===== src/rtl/alu_seq_exec_pkg.sv =====
// Shared types and constants for the multi-cycle ALU execute stage.
// Opcodes, FSM states and flag bit positions live here.
package alu_seq_exec_pkg;

    typedef enum logic [2:0] {
        OP_ADD = 3'b000,
        OP_SUB = 3'b001,
        OP_AND = 3'b010,
        OP_OR  = 3'b011,
        OP_XOR = 3'b100,
        OP_SHL = 3'b101,
        OP_SHR = 3'b110,
        OP_MUL = 3'b111
    } op_e;

    typedef enum logic [1:0] {
        S_IDLE = 2'b00,
        S_EXEC = 2'b01,
        S_DONE = 2'b10
    } state_e;

    localparam int FLAG_C = 1;
    localparam int FLAG_Z = 0;

    // Shifts by zero finish in one cycle like the logic ops.
    function automatic logic is_iter(op_e op, logic shamt_nz);
        return (op == OP_MUL) ||
               (((op == OP_SHL) || (op == OP_SHR)) && shamt_nz);
    endfunction

endpackage


===== src/rtl/alu_seq_exec_if.sv =====
// Start/busy/done bundle between the control unit and the ALU stage.
// The control unit is the master, the ALU the slave.
interface alu_seq_exec_if
    import alu_seq_exec_pkg::*;
#(
    parameter int DW = 8
);
    logic          start;
    op_e           op;
    logic [DW-1:0] a;
    logic [DW-1:0] b;
    logic          cin;
    logic          busy;
    logic          done;
    logic [DW-1:0] result;
    logic [1:0]    flag;

    modport master (
        output start, op, a, b, cin,
        input  busy, done, result, flag
    );

    modport slave (
        input  start, op, a, b, cin,
        output busy, done, result, flag
    );
endinterface


===== src/rtl/alu_iter_unit.sv =====
// Iterative datapath: 1-bit-per-cycle shifts and shift-add multiply.
// res_o/c_o show the value the accumulator takes on the current step.
module alu_iter_unit
    import alu_seq_exec_pkg::*;
#(
    parameter int DW = 8,
    parameter int SW = 3
) (
    input  logic          clk,
    input  logic          rst,
    input  logic          load_i,
    input  logic          step_i,
    input  op_e           op_i,
    input  logic [DW-1:0] a_i,
    input  logic [DW-1:0] b_i,
    output logic          last_o,
    output logic [DW-1:0] res_o,
    output logic          c_o
);
    localparam logic [SW:0] CNT_MUL = (SW+1)'(DW);
    localparam logic [SW:0] CNT_ONE = (SW+1)'(1);

    op_e             op_q;
    logic [2*DW-1:0] acc_q;
    logic [2*DW-1:0] acc_d;
    logic [DW-1:0]   mcand_q;
    logic [SW:0]     cnt_q;
    logic [DW-1:0]   lo;
    logic [DW-1:0]   hi;
    logic [DW:0]     sum;

    assign lo = acc_q[DW-1:0];
    assign hi = acc_q[2*DW-1:DW];

    // MUL keeps {partial, multiplier} in acc and retires one multiplier bit per step.
    always_comb begin
        acc_d = acc_q;
        c_o   = 1'b0;
        sum   = '0;
        unique case (1'b1)
            (op_q == OP_MUL): begin
                sum   = {1'b0, hi} + (lo[0] ? {1'b0, mcand_q} : '0);
                acc_d = {sum, lo[DW-1:1]};
                c_o   = |acc_d[2*DW-1:DW];
            end
            (op_q == OP_SHL): begin
                acc_d = {hi, lo[DW-2:0], 1'b0};
                c_o   = lo[DW-1];
            end
            default: begin
                acc_d = {hi, 1'b0, lo[DW-1:1]};
                c_o   = lo[0];
            end
        endcase
    end

    assign res_o  = acc_d[DW-1:0];
    assign last_o = (cnt_q == CNT_ONE);

    always_ff @(posedge clk) begin
        if (rst) begin
            op_q    <= OP_ADD;
            acc_q   <= '0;
            mcand_q <= '0;
            cnt_q   <= '0;
        end else if (load_i) begin
            op_q    <= op_i;
            mcand_q <= a_i;
            if (op_i == OP_MUL) begin
                acc_q <= {{DW{1'b0}}, b_i};
                cnt_q <= CNT_MUL;
            end else begin
                acc_q <= {{DW{1'b0}}, a_i};
                cnt_q <= {1'b0, b_i[SW-1:0]};
            end
        end else if (step_i && (cnt_q != '0)) begin
            acc_q <= acc_d;
            cnt_q <= cnt_q - CNT_ONE;
        end
    end

endmodule


===== src/rtl/alu_seq_exec.sv =====
// Multi-cycle ALU execute stage: FSM, single-cycle ops and output regs.
// Shifts and multiply are delegated to alu_iter_unit.
module alu_seq_exec
    import alu_seq_exec_pkg::*;
#(
    parameter int DW = 8,
    parameter int SW = 3
) (
    input logic           clk,
    input logic           rst,
    alu_seq_exec_if.slave bus
);
    state_e        state_q;
    state_e        state_d;
    logic [DW-1:0] result_q;
    logic [DW-1:0] result_d;
    logic [1:0]    flag_q;
    logic [1:0]    flag_d;

    logic          load;
    logic          step;
    logic          last;
    logic [DW-1:0] it_res;
    logic          it_c;

    logic [DW:0]   sum;
    logic [DW:0]   diff;
    logic [DW-1:0] r1;
    logic          c1;

    alu_iter_unit #(.DW(DW), .SW(SW)) u_iter (
        .clk    (clk),
        .rst    (rst),
        .load_i (load),
        .step_i (step),
        .op_i   (bus.op),
        .a_i    (bus.a),
        .b_i    (bus.b),
        .last_o (last),
        .res_o  (it_res),
        .c_o    (it_c)
    );

    // Ops that complete on the accept edge; zero-length shifts pass a through.
    always_comb begin
        sum  = {1'b0, bus.a} + {1'b0, bus.b} + {{DW{1'b0}}, bus.cin};
        diff = {1'b0, bus.a} - {1'b0, bus.b} - {{DW{1'b0}}, bus.cin};
        r1   = bus.a;
        c1   = 1'b0;
        unique case (bus.op)
            OP_ADD: begin
                r1 = sum[DW-1:0];
                c1 = sum[DW];
            end
            OP_SUB: begin
                r1 = diff[DW-1:0];
                c1 = diff[DW];
            end
            OP_AND: r1 = bus.a & bus.b;
            OP_OR:  r1 = bus.a | bus.b;
            OP_XOR: r1 = bus.a ^ bus.b;
            OP_SHL, OP_SHR, OP_MUL: r1 = bus.a;
        endcase
    end

    always_comb begin
        state_d  = state_q;
        result_d = result_q;
        flag_d   = flag_q;
        load     = 1'b0;
        step     = 1'b0;
        unique case (state_q)
            S_IDLE: begin
                if (bus.start) begin
                    if (is_iter(bus.op, |bus.b[SW-1:0])) begin
                        load    = 1'b1;
                        state_d = S_EXEC;
                    end else begin
                        result_d       = r1;
                        flag_d[FLAG_C] = c1;
                        flag_d[FLAG_Z] = (r1 == '0);
                        state_d        = S_DONE;
                    end
                end
            end
            S_EXEC: begin
                step = 1'b1;
                if (last) begin
                    result_d       = it_res;
                    flag_d[FLAG_C] = it_c;
                    flag_d[FLAG_Z] = (it_res == '0);
                    state_d        = S_DONE;
                end
            end
            S_DONE:  state_d = S_IDLE;
            default: state_d = S_IDLE;
        endcase
    end

    always_ff @(posedge clk) begin
        if (rst) begin
            state_q  <= S_IDLE;
            result_q <= '0;
            flag_q   <= '0;
        end else begin
            state_q  <= state_d;
            result_q <= result_d;
            flag_q   <= flag_d;
        end
    end

    assign bus.busy   = (state_q != S_IDLE);
    assign bus.done   = (state_q == S_DONE);
    assign bus.result = result_q;
    assign bus.flag   = flag_q;

endmodule


===== src/flat_wrapper.sv =====
// flat-port wrapper written by rule: the top's interface ports become plain ports
module alu_seq_exec_flat import alu_seq_exec_pkg::*;
#(
    parameter int DW = 8,
    parameter int SW = 3
)
  (clk, rst, bus_start, bus_op, bus_a, bus_b, bus_cin, bus_busy, bus_done, bus_result, bus_flag);
  alu_seq_exec_if #(.DW(DW)) bus_i ();
  input logic clk;
  input logic rst;
  input wire logic [$bits(bus_i.start)-1:0] bus_start;
  input wire logic [$bits(bus_i.op)-1:0] bus_op;
  input wire logic [$bits(bus_i.a)-1:0] bus_a;
  input wire logic [$bits(bus_i.b)-1:0] bus_b;
  input wire logic [$bits(bus_i.cin)-1:0] bus_cin;
  output wire logic [$bits(bus_i.busy)-1:0] bus_busy;
  output wire logic [$bits(bus_i.done)-1:0] bus_done;
  output wire logic [$bits(bus_i.result)-1:0] bus_result;
  output wire logic [$bits(bus_i.flag)-1:0] bus_flag;
  assign bus_i.start = bus_start;
  assign bus_i.op = bus_op;
  assign bus_i.a = bus_a;
  assign bus_i.b = bus_b;
  assign bus_i.cin = bus_cin;
  assign bus_busy = bus_i.busy;
  assign bus_done = bus_i.done;
  assign bus_result = bus_i.result;
  assign bus_flag = bus_i.flag;
  alu_seq_exec #(.DW(DW), .SW(SW)) u_core (.clk(clk), .rst(rst), .bus(bus_i));
endmodule

===== config.mk =====
export PLATFORM = ihp-sg13g2
export DESIGN_NAME = alu_seq_exec_flat
export DESIGN_NICKNAME = d
export VERILOG_FILES = /design/src/rtl/alu_seq_exec_pkg.sv /design/src/rtl/alu_seq_exec_if.sv /design/src/rtl/alu_iter_unit.sv /design/src/rtl/alu_seq_exec.sv /design/src/flat_wrapper.sv
export SDC_FILE = /design/constraint.sdc
export NUM_CORES = 1
export LEC_CHECK = 0
export BUFFER_PORTS_ARGS = -buffer_cell sg13g2_buf_2
export CORE_UTILIZATION = 35
export DETAILED_ROUTE_END_ITERATION = 16
export GPL_TIMING_DRIVEN = 0
export HOLD_SLACK_MARGIN = 0.06
export PLACE_DENSITY_LB_ADDON = 0.3
export SYNTH_ARGS = -nofsm -noshare
export SYNTH_HDL_FRONTEND = slang
export SYNTH_SLANG_ARGS = --single-unit

===== constraint.sdc =====
create_clock -name clk -period 2 [get_ports clk]
set_clock_uncertainty 0.15 [all_clocks]
set_input_delay 0.4 -clock clk [delete_from_list [all_inputs] [get_ports clk]]
set_output_delay 0.4 -clock clk [all_outputs]
set_load 0.05 [all_outputs]

[Word-level counts from Yosys, hierarchy flattened]
Cells that the tools add are included.
Storage, ports and cells
  flip-flop bits (word level): 43
  bits of input ports: 23
  output and inout port bits: 12
Cells by class
  add/sub/neg operators: 6
  equal/unequal tests: 16
  muxes and demuxes: 27
  bitwise operators: 3
  reduce and logical (&&, ||, !) cells: 19
Operator list (count)
  $pmux W8 S6: 1
  $mux W8: 5
  $mux W16: 2
  $pmux W16 S2: 1
  $add A8 B8 Y9: 2
  $eq A3 B3 Y1 const B: 6
  $logic_not A8 Y1: 2
  $pmux W8 S2: 1
  $mux W2: 6
  $mux W4: 3
  $add A9 B1 Y9: 1
  $sub A8 B8 Y9: 1
  $sub A9 B1 Y9: 1
  $and A8 B8 Y8: 1
  $or A8 B8 Y8: 1
  $pmux W2 S2: 2
  $reduce_bool A2 Y1: 4
  $reduce_or A8 Y1: 1
  $xor A8 B8 Y8: 1
  $eq A3 B2 Y1 const B: 2
  $reduce_or A3 Y1: 2
  $eq A4 B1 Y1 const B: 1
  $mux W1: 4
  $ne A2 B1 Y1 const B: 2
  other kinds (14): 18

[Longest topological paths before layout]
Gate-level depths: netlist of run 1.
  word-level depth: 9
  mapped depth: 11
  gate-level depth less buffers: 9

[By module]
A second synthesis of run 1 with hierarchy kept.
Second synthesis, totals
  cell total of the unflattened synthesis: 681
  area, all modules: 8231.4 um2
Modules (own cells, without submodules)
  alu_seq_exec: times used 1, cells each 393, area each 4169.1 um2, sequential area each 587.9 um2
  alu_iter_unit: times used 1, cells each 288, area each 4062.4 um2, sequential area each 1518.7 um2

[Worst setup path before layout of run 1]
OpenSTA, ideal clock, no wires.
  path type: input to register
  from: in bus_b[3]
  to: reg u_core.flag_q[0] (netlist: u_core.bus.flag[0])
  setup time: 0.129 ns
  data arrival time: 1.559 ns
  required time: 1.721 ns
  path slack: 0.162 ns
  stages on the path: 9
  buffers on the path: 1
  path through: buf_4 -> nand2b_2 -> nand3_1 -> a21oi_1 -> nor4_1 -> or4_1 -> nor4_1 -> nand4_1 -> o21ai_1
Between the ends
  word-level cells in the longest chain between the ends: 7
  elaborated cells on any way between the ends: 12
  those cells by class: add/sub (4); mux (4); bitwise (3); reduce/logical (1)
RTL lines
  start: declaration: line flat_wrapper.sv:14  | input wire logic [$bits(bus_i.b)-1:0] bus_b;
  $sub A8 B8 Y9 or $add A8 B8 Y9 (tied branches): line alu_seq_exec.sv:47, alu_seq_exec.sv:46
  $sub A9 B1 Y9 or $add A9 B1 Y9 (tied branches): line alu_seq_exec.sv:47, alu_seq_exec.sv:46
  $pmux W8 S6 (*): line alu_seq_exec.sv:50  | unique case (bus.op)
  $logic_not A8 Y1 (*): line alu_seq_exec.sv:81  | flag_d[FLAG_Z] = (r1 == '0);
  $mux W2 (*): line alu_seq_exec.sv:75  | if (is_iter(bus.op, |bus.b[SW-1:0])) begin
  $mux W2 (*): line alu_seq_exec.sv:74  | if (bus.start) begin
  $pmux W2 S2 (*): line alu_seq_exec.sv:72  | unique case (state_q)
  end signal: assignment: line alu_seq_exec.sv:108  | flag_q <= flag_d;
  end: declaration: line alu_seq_exec.sv:17  | logic [1:0] flag_q;
Mark *: on every way between the ends. The rest lies on a longest branch, timed or not. The select of a mux whose other input is x is not followed.
A chain may end at the register's enable or synchronous reset.

[Final worst setup path of run 1]
  from: in bus_a[3]
  to: reg u_core.flag_q[0] (netlist: u_core.bus.flag[0])
Between the ends
  word-level cells in the longest chain between the ends: 7
  elaborated cells on any way between the ends: 12
  those cells by class: add/sub (4); mux (4); bitwise (3); reduce/logical (1)
RTL lines
  start: declaration: line flat_wrapper.sv:13  | input wire logic [$bits(bus_i.a)-1:0] bus_a;
  $sub A8 B8 Y9 or $add A8 B8 Y9 (tied branches): line alu_seq_exec.sv:47, alu_seq_exec.sv:46
  $sub A9 B1 Y9 or $add A9 B1 Y9 (tied branches): line alu_seq_exec.sv:47, alu_seq_exec.sv:46
  $pmux W8 S6 (*): line alu_seq_exec.sv:50
  $logic_not A8 Y1 (*): line alu_seq_exec.sv:81
  $mux W2 (*): line alu_seq_exec.sv:75
  $mux W2 (*): line alu_seq_exec.sv:74
  $pmux W2 S2 (*): line alu_seq_exec.sv:72
Marks and branches as above.

==> results.md, run 1 <==
| Step | Item | This run |
|:---|:---|:---|
| run status | Result of the run | completed |
| cells and area | Synth-to-layout area growth | 22.3% |
| timing | Tightest slew margin relative to the limit | 87.6% |
| cells and area | Antenna diode count | 0 |
| timing | Post-route minimum period | 1.99 ns |
| clock tree | H-tree level count | 3 |
| die | Width of the die | 189 um |
| die | Core outline area | 23200 sq um |
| timing | Final cycle utilization of the critical path | 99.7% |
| critical path | Biggest fanout along the worst timing path | 8 |
| drt | Count of vias placed by the detailed router | 5551 |
| timing | Number of max-fanout violations in the final report | 0 |
| drt | Drt first pass iters | 5 |
| clock tree | CTS clock-pin slew for the worst setup and hold paths | 0.03 ns |
| timing | Measured slew at the worst slew-check pin | 0.311 ns |
| pwr | Static Leakage | 852 nW |
| cells and area | Most common cell after layout, fill and taps aside | nand2_1 |
| die | Boundary pin count | 35 |
| critical path | Cells along the critical path | buf_2 > buf_2 > buf_8 > nand2b_2 > nand3_1 > buf_1 > a21oi_2 > nor4_2 > or4_1 > nor4_2 > buf_1 > nand4_1 > o21ai_1 |
| critical path | Critical Path Source Type | primary input |
| cells and area | Post-layout util | 43.8% |
| placed design | Final weighted congestion of routability-driven global placement | 0.470 |
| worst hold path | Number of cells traversed by the worst hold path | 2 |
| timing | Final Setup Violations | 0 |
| pwr | Peak supply drop | 4320 uV |
| logic synthesis | Register bit total from synthesis | 43 |
| logic synthesis | Yosys synthesis warning count | 1 |
| drt | Final WL | 22500 um |
| job | Max Cap Viol | 0 |
| placed design | Total of buffers placed on input and output ports | 24 |
| critical path | Required time at the worst-slack endpoint | 1.89 ns |
| critical path | Highest-delay cell along the critical path | or4_1 |
| timing | Number of slew-limit violations in the final report | 0 |
| drt | Post-DR vias/cell | 6.51 |
| die | Die height | 189 um |
| global route | Global-route congestion overflow total | 0 |
| cells and area | Total number of nets in the final design | 873 |
| critical path | Largest stage delay on the critical path | 0.24 ns |
| timing | Highest Clock Rate | 502 MHz |
| pwr | Total Power Consumption | 2.45 mW |
| critical path | Worst R2R End | u_core.u_iter.acc_q[9]$_SDFFE_PP0P_ |
| worst hold path | Hold EP | u_core.bus.flag[1]$_SDFFE_PP0P_ |
| critical path | Reg2Reg Setup Slack | 0.15 ns |
| global route | Overall routing resource usage | 8.27% |
| critical path | Origin of the critical flop-to-flop path | u_core.state_q[0]$_SDFFE_PP0P_ |
| logic synthesis | Post-synthesis cell type count | 35 |
| critical path | Depth of the worst register-to-register path | 10 |
| die | Tap cells | 0 |
| timing | Unrepaired setup endpoints after global routing | yes |
| drt | Initial drt markers | 443 |
| die | Total Die Area | 35800 sq um |
| critical path | CP delay by family, top | simple AND/OR/NAND/NOR gates |
| clock tree | Root buffer cell | buf_8 |
| logic synthesis | Syn_area_per_cell | 12.0 sq um |
| global route | Pin count of the biggest net entering global routing | 9 |
| die | Starting Density | 35.8% |
| timing | Final Hold Fails | 0 |
| logic synthesis | Post-Syn Area | 8320 sq um |
| global route | Antenna violations before repair | 0 |
| clock tree | Clk buf depth | 2 |
| clock tree | Number of buffers inserted during clock tree synthesis | 9 |
| global route | Global-route wire length before repair | 34500 um |
| critical path | Category of the critical setup timing path | in -> reg |
| critical path | Crit end category | flop |
| pwr | Pwr/cell area | 241 nW/um^2 |
| clock tree | Hold buffer count at CTS | 0 |
| die | Cell row count | 40 |
| drt | # DRC | 0 |
| clock tree | Clock insertion delay at the later pin of the skew report | 0.17 ns |
| clock tree | Clock sink total | 43 |
| critical path | Arrival @ worst endpoint | 1.89 ns |
| drt | Post-detailed-route count of antenna-violating nets | 0 |
| cells and area | Most frequent cells in the layout | nand2_1, buf_1, a21oi_1 |
| placed design | Estimated wirelength of the detail-placed design | 17500 um |
| critical path | Combined buffer and inverter count along the critical path | 5 |
| clock tree | Clock tree from TritonCTS | built |
| cells and area | Share of layout cells above drive strength 1 | 14.8% |
| drt | Routed WL per cell | 26.3 um |
| worst hold path | Worst Hold Class | reg -> reg |
| global route | Vias in the first global route | 5286 |
| logic synthesis | Synthesized instance count | 692 |
| logic synthesis | Sequential element share of the synthesized area | 25.3% |
| worst hold path | Hold path startpoint | u_core.bus.flag[1]$_SDFFE_PP0P_ |
## synth_stat cells
library cell | count | share of area (%)
buf_1 | 44 | 3.8
buf_4 | 12 | 2.1
tiehi | 1 | 0.087
and4_1 | 6 | 1.0
inv_2 | 2 | 0.17
nand2b_1 | 21 | 2.3
buf_8 | 2 | 0.57
or2_1 | 9 | 0.98
nand2_2 | 1 | 0.13
dfrbpq_1 | 43 | 25
and3_1 | 9 | 1.4
and2_1 | 16 | 1.7
nor4_1 | 13 | 1.7
a21oi_1 | 79 | 8.6
nor2_1 | 59 | 5.1
nand2b_2 | 2 | 0.35
nand3b_1 | 6 | 0.92
a22oi_1 | 15 | 2.0
nor2b_1 | 14 | 1.5
inv_1 | 25 | 1.6
nor2_2 | 1 | 0.13
a21o_1 | 14 | 2.1
xnor2_1 | 16 | 2.8
nand4_1 | 18 | 2.4
nor3_1 | 23 | 2.5
buf_2 | 6 | 0.65
mux2_1 | 20 | 4.4
or4_1 | 2 | 0.35
nand3_1 | 38 | 4.1
a221oi_1 | 18 | 3.1
nor4_2 | 2 | 0.52
o21ai_1 | 55 | 6.0
nand2_1 | 91 | 7.9
xor2_1 | 6 | 1.0
or3_1 | 3 | 0.46
## cells by family after synthesis
logic type / count (synthesis) / share of synthesized area (%)
compound gates: 181 / 21.8
buf+inv: 91 / 8.96
other cells: 1 / 0.0872
flops: 43 / 25.3
xor+xnor: 22 / 3.84
simple gates: 334 / 35.6
mux: 20 / 4.36
## power by group
group	total, mW	internal, mW	switching (mW)
Combinational	0.637	0.258	0.379
Sequential	1.24	1.22	0.0197
Clock	0.576	0.338	0.237
## state kept, by name (all words and copies together), names as in the netlist
register	count
u_core.u_iter.mcand_q	8
u_core.bus.result	8
u_core.u_iter.cnt_q	4
u_core.bus.flag	2
u_core.u_iter.acc_q	16
u_core.u_iter.op_q	3
u_core.state_q	2
## per-layer routing
| metal | global-route usage (%) | wire length (um) |
|---|---|---|
| Metal2 | 21.5 | 11700 |
| Metal3 | 12.2 | 9480 |
| Metal4 | 0.525 | 1250 |
| Metal5 | 0 | 0 |
## metrics by stage
stage / cell area, sq um / hold WS (ns) / setup WS [ns] / TNS, ns / instances
final: 10200 / 0.145 / 0.00676 / 0 / 853
after detailed placement: 9200 / 0.138 / -0.526 / -12.03 / 807
after global placement: 8850 / 0.136 / -0.378 / -3.92 / 758
after floorplan: 8630 / 0.144 / 0.162 / 0 / 734
after CTS: 9670 / 0.147 / 0.00148 / 0 / 834
after global routing: 10200 / 0.164 / -0.0520 / -0.178 / 853
## worst min-delay path, stage by stage (launching register included)
cell and delay [ns]:
dfrbpq_1 0.18, nand3_1 0.04, nand2b_1 0.05
## area by class of cell
cell class / count / area, sq um
Tie cell: 43 / 312
Multi-Input combinational cell: 557 / 5630
Buffer: 62 / 642
Clock inverter: 5 / 27.2
Fill cell: 1513 / 13000
Inverter: 27 / 158
Timing Repair Buffer: 107 / 1090
Clock buffer: 9 / 212
Sequential cell: 43 / 2110
## worst max-delay path by stage
stage	from	to	slack (ns)	cells past startpoint
global route	bus_a[3]	u_core.bus.flag[0]$_SDFFE_PP0P_	-0.05	13
detailed placement	bus_b[0]	u_core.bus.result[2]$_SDFFE_PP0P_	-0.53	14
CTS	u_core.state_q[0]$_SDFFE_PP0P_	u_core.u_iter.acc_q[9]$_SDFFE_PP0P_	0.001	10
finish	bus_a[3]	u_core.bus.flag[0]$_SDFFE_PP0P_	0.007	13
floorplan	bus_b[3]	u_core.bus.flag[0]$_SDFFE_PP0P_	0.16	9
global placement	bus_b[0]	u_core.bus.flag[0]$_SDFFE_PP0P_	-0.38	12
## repair_timing
item                       in CTS  in global routing
setup endpoints to repair      34                 33
resized for setup              28                 61
setup buffers                  13                 24
pin swaps                      15                 40
Note: power is estimated with default switching activity, not from simulation.
==> run 2, diff against run 1 <==
--- a/config.mk
+++ b/config.mk
@@ -6,6 +6,7 @@
 export NUM_CORES = 1
 export LEC_CHECK = 0
 export BUFFER_PORTS_ARGS = -buffer_cell sg13g2_buf_2
+export CORE_MARGIN = 18
 export CORE_UTILIZATION = 35
 export DETAILED_ROUTE_END_ITERATION = 16
 export GPL_TIMING_DRIVEN = 0
==> run 2 against run 1 <==
Against the previous run:
- register-to-register slack about the same
- clock power about the same
- via count down 0.83%
- sequential share of layout area up 0.23 points
- cell area down 1.1%
- worst setup slack better by 0.026 ns
- global-route usage down 0.13 points
- fmax up 1.3%
- sequential power about the same
- first-iteration DRC count up 1.4%
- die area up 1.1%
- wire length down 0.80%
==> results.md, run 2 (same netlist as run 1, synthesis figures left out) <==
| Step | Item | This run | Change |
|:---|:---|:---|:---|
| cells and area | Most common cell after layout, fill and taps aside | buf_1 |  |
| placed design | Total of buffers placed on input and output ports | 24 | unchanged |
| placed design | Estimated wirelength of the detail-placed design | 17600 um | +0.55% |
| critical path | Required time at the worst-slack endpoint | 1.91 ns | +0.02 ns |
| die | Core outline area | 23200 sq um | unchanged |
| run status | Result of the run | completed |  |
| clock tree | H-tree level count | 3 | unchanged |
| clock tree | Root buffer cell | buf_8 |  |
| critical path | Category of the critical setup timing path | in -> reg |  |
| timing | Final cycle utilization of the critical path | 98.3% | -1.3 points |
| global route | Vias in the first global route | 5268 | -0.34% |
| cells and area | Flip-flop count of the largest register, all copies and words added | 16 | unchanged |
| timing | Final Setup Violations | 0 | unchanged |
| clock tree | Clock sink total | 43 | unchanged |
| global route | Antenna violations before repair | 0 | unchanged |
| clock tree | Clk buf depth | 2 | unchanged |
| global route | Pin count of the biggest net entering global routing | 9 | unchanged |
| timing | Measured slew at the worst slew-check pin | 0.327 ns | +0.0160 ns |
| critical path | Arrival @ worst endpoint | 1.87 ns | -0.02 ns |
| timing | Tightest slew margin relative to the limit | 87.0% | -0.64 points |
| cells and area | Most frequent cells in the layout | buf_1, nand2_1, a21oi_1 |  |
| drt | Post-DR vias/cell | 6.50 | -0.13% |
| die | Boundary pin count | 35 | unchanged |
| pwr | Peak supply drop | 5840 uV | +35% |
| timing | Post-route minimum period | 1.97 ns | -0.0265 ns |
| cells and area | Share of layout cells above drive strength 1 | 14.2% | -0.60 points |
| timing | Total negative slack | 0 ns | unchanged |
| clock tree | Clock tree from TritonCTS | built |  |
| drt | Initial drt markers | 449 | +1.4% |
| timing | Number of max-fanout violations in the final report | 0 | unchanged |
| pwr | Pwr/cell area | 242 nW/um^2 | +0.40% |
| die | Starting Density | 35.8% | unchanged |
| die | Die height | 190 um | +0.53% |
| clock tree | Hold buffer count at CTS | 0 | unchanged |
| global route | Overall routing resource usage | 8.14% | -0.13 points |
| critical path | Depth of the worst register-to-register path | 10 | unchanged |
| global route | Global-route congestion overflow total | 0 | unchanged |
| worst hold path | Number of cells traversed by the worst hold path | 2 | unchanged |
| drt | Count of vias placed by the detailed router | 5505 | -0.83% |
| die | Width of the die | 190 um | +0.53% |
| timing | Highest Clock Rate | 508 MHz | +1.3% |
| die | Tap cells | 0 | unchanged |
| pwr | Static Leakage | 854 nW | +0.24% |
| placed design | Total instance count after detailed placement | 807 | unchanged |
| critical path | Biggest fanout along the worst timing path | 6 | -2 |
| timing | Number of slew-limit violations in the final report | 0 | unchanged |
| clock tree | Clock insertion delay at the later pin of the skew report | 0.17 ns | about the same |
| clock tree | CTS clock-pin slew for the worst setup and hold paths | 0.03 ns | about the same |
| job | Max Cap Viol | 0 | unchanged |
| die | Cell row count | 40 | unchanged |
| drt | Routed WL per cell | 26.3 um | about the same |
| cells and area | Antenna diode count | 0 | unchanged |
| timing | Unrepaired setup endpoints after global routing | yes |  |
| critical path | Critical Path Source Type | primary input |  |
| cells and area | Post-layout instance count excluding filler cells | 847 | -0.70% |
| global route | Global-route wire length before repair | 34300 um | -0.63% |
| cells and area | Synth-to-layout area growth | 20.9% |  |
| drt | Final WL | 22300 um | -0.80% |
| clock tree | Number of buffers inserted during clock tree synthesis | 9 | unchanged |
| die | Total Die Area | 36200 sq um | +1.1% |
| cells and area | Register bank with the most flops | u_core.u_iter.acc_q |  |
| placed design | Final weighted congestion of routability-driven global placement | 0.481 | +2.3% |
| worst hold path | Worst Hold Class | reg -> reg |  |
| cells and area | Total number of nets in the final design | 867 | -0.69% |
| drt | # DRC | 0 | unchanged |
| timing | Final Hold Fails | 0 | unchanged |
| drt | Drt first pass iters | 5 | unchanged |
| drt | Post-detailed-route count of antenna-violating nets | 0 | unchanged |
| critical path | Crit end category | flop |  |
## run 2: changes by cell type in the layout (fill, tap and decap cells not counted), moves of 2 or more
cell    delta
inv_2      +2
a21o_2     +2
buf_4      +6
nor4_1     +2
buf_8      -5
a21o_1     -2
buf_2     -11
buf_1      +4
nor4_2     -2
## run 2: metrics by stage
step	setup slack (ns)	instance area [sq um]	util, %	hold WS (ns)	power [mW]
floorplan	0.162	8630	-	0.144	1.62
global placement	-0.405	8850	38.1	0.135	1.76
detailed placement	-0.538	9200	39.6	0.137	1.79
CTS	0.00278	9650	41.5	0.146	2.39
global route	-0.0445	10100	43.3	0.175	2.54
finish	0.0332	10100	43.3	0.141	2.44
## run 2: routing by layer
layer	global-route usage (%)	up-vias	wire, um
Metal1	-	2729	-
Metal2	21.4	2552	11900
Metal3	11.9	220	9020
Metal4	0.432	4	1410
Metal5	0	-	7
## run 2: critical path: stages
cell	delay, ns
buf_16	0.06
buf_16	0.07
buf_16	0.07
a22oi_1	0.13
nand2_2	0.09
a21o_2	0.19
and3_1	0.10
nor4_2	0.22
buf_1	0.13
nand4_1	0.11
nand4_1	0.10
a221oi_1	0.10
nand2b_1	0.10
## run 2: what timing repair did
action	in CTS	in global routing
setup buffers	12	18
endpoints found under the hold margin	0	0
resized for setup	29	51
pin swaps	15	27
endpoints found under the setup margin	39	35
## run 2: area by class of cell
cell class,count,area [sq um]
fill,1523,13200
multi-input combinational,557,5620
sequential,43,2110
timing repair buffer,101,998
buffer,62,631
tie,43,312
clock buffer,9,212
inverter,27,156
clock inverter,5,27.2
## run 2: path summary, 6_finish.rpt
| kind | startpoint | endpoint | slack (ns) |
|---|---|---|---|
| worst max-delay path | bus_a[1] | u_core.bus.flag[1]$_SDFFE_PP0P_ | 0.03 |
| worst min-delay path | u_core.bus.result[4]$_SDFFE_PP0P_ | u_core.bus.result[4]$_SDFFE_PP0P_ | 0.14 |
| worst max register to register | u_core.u_iter.mcand_q[1]$_SDFFE_PP0P_ | u_core.bus.flag[1]$_SDFFE_PP0P_ | 0.15 |
| worst min register to register | u_core.bus.result[4]$_SDFFE_PP0P_ | u_core.bus.result[4]$_SDFFE_PP0P_ | 0.14 |
## run 2: where the power goes
part | internal (mW) | switching [mW] | total, mW
registers | 1.22 | 0.0197 | 1.24
clock network | 0.338 | 0.239 | 0.578
logic | 0.247 | 0.371 | 0.618
total | 1.80 | 0.630 | 2.44
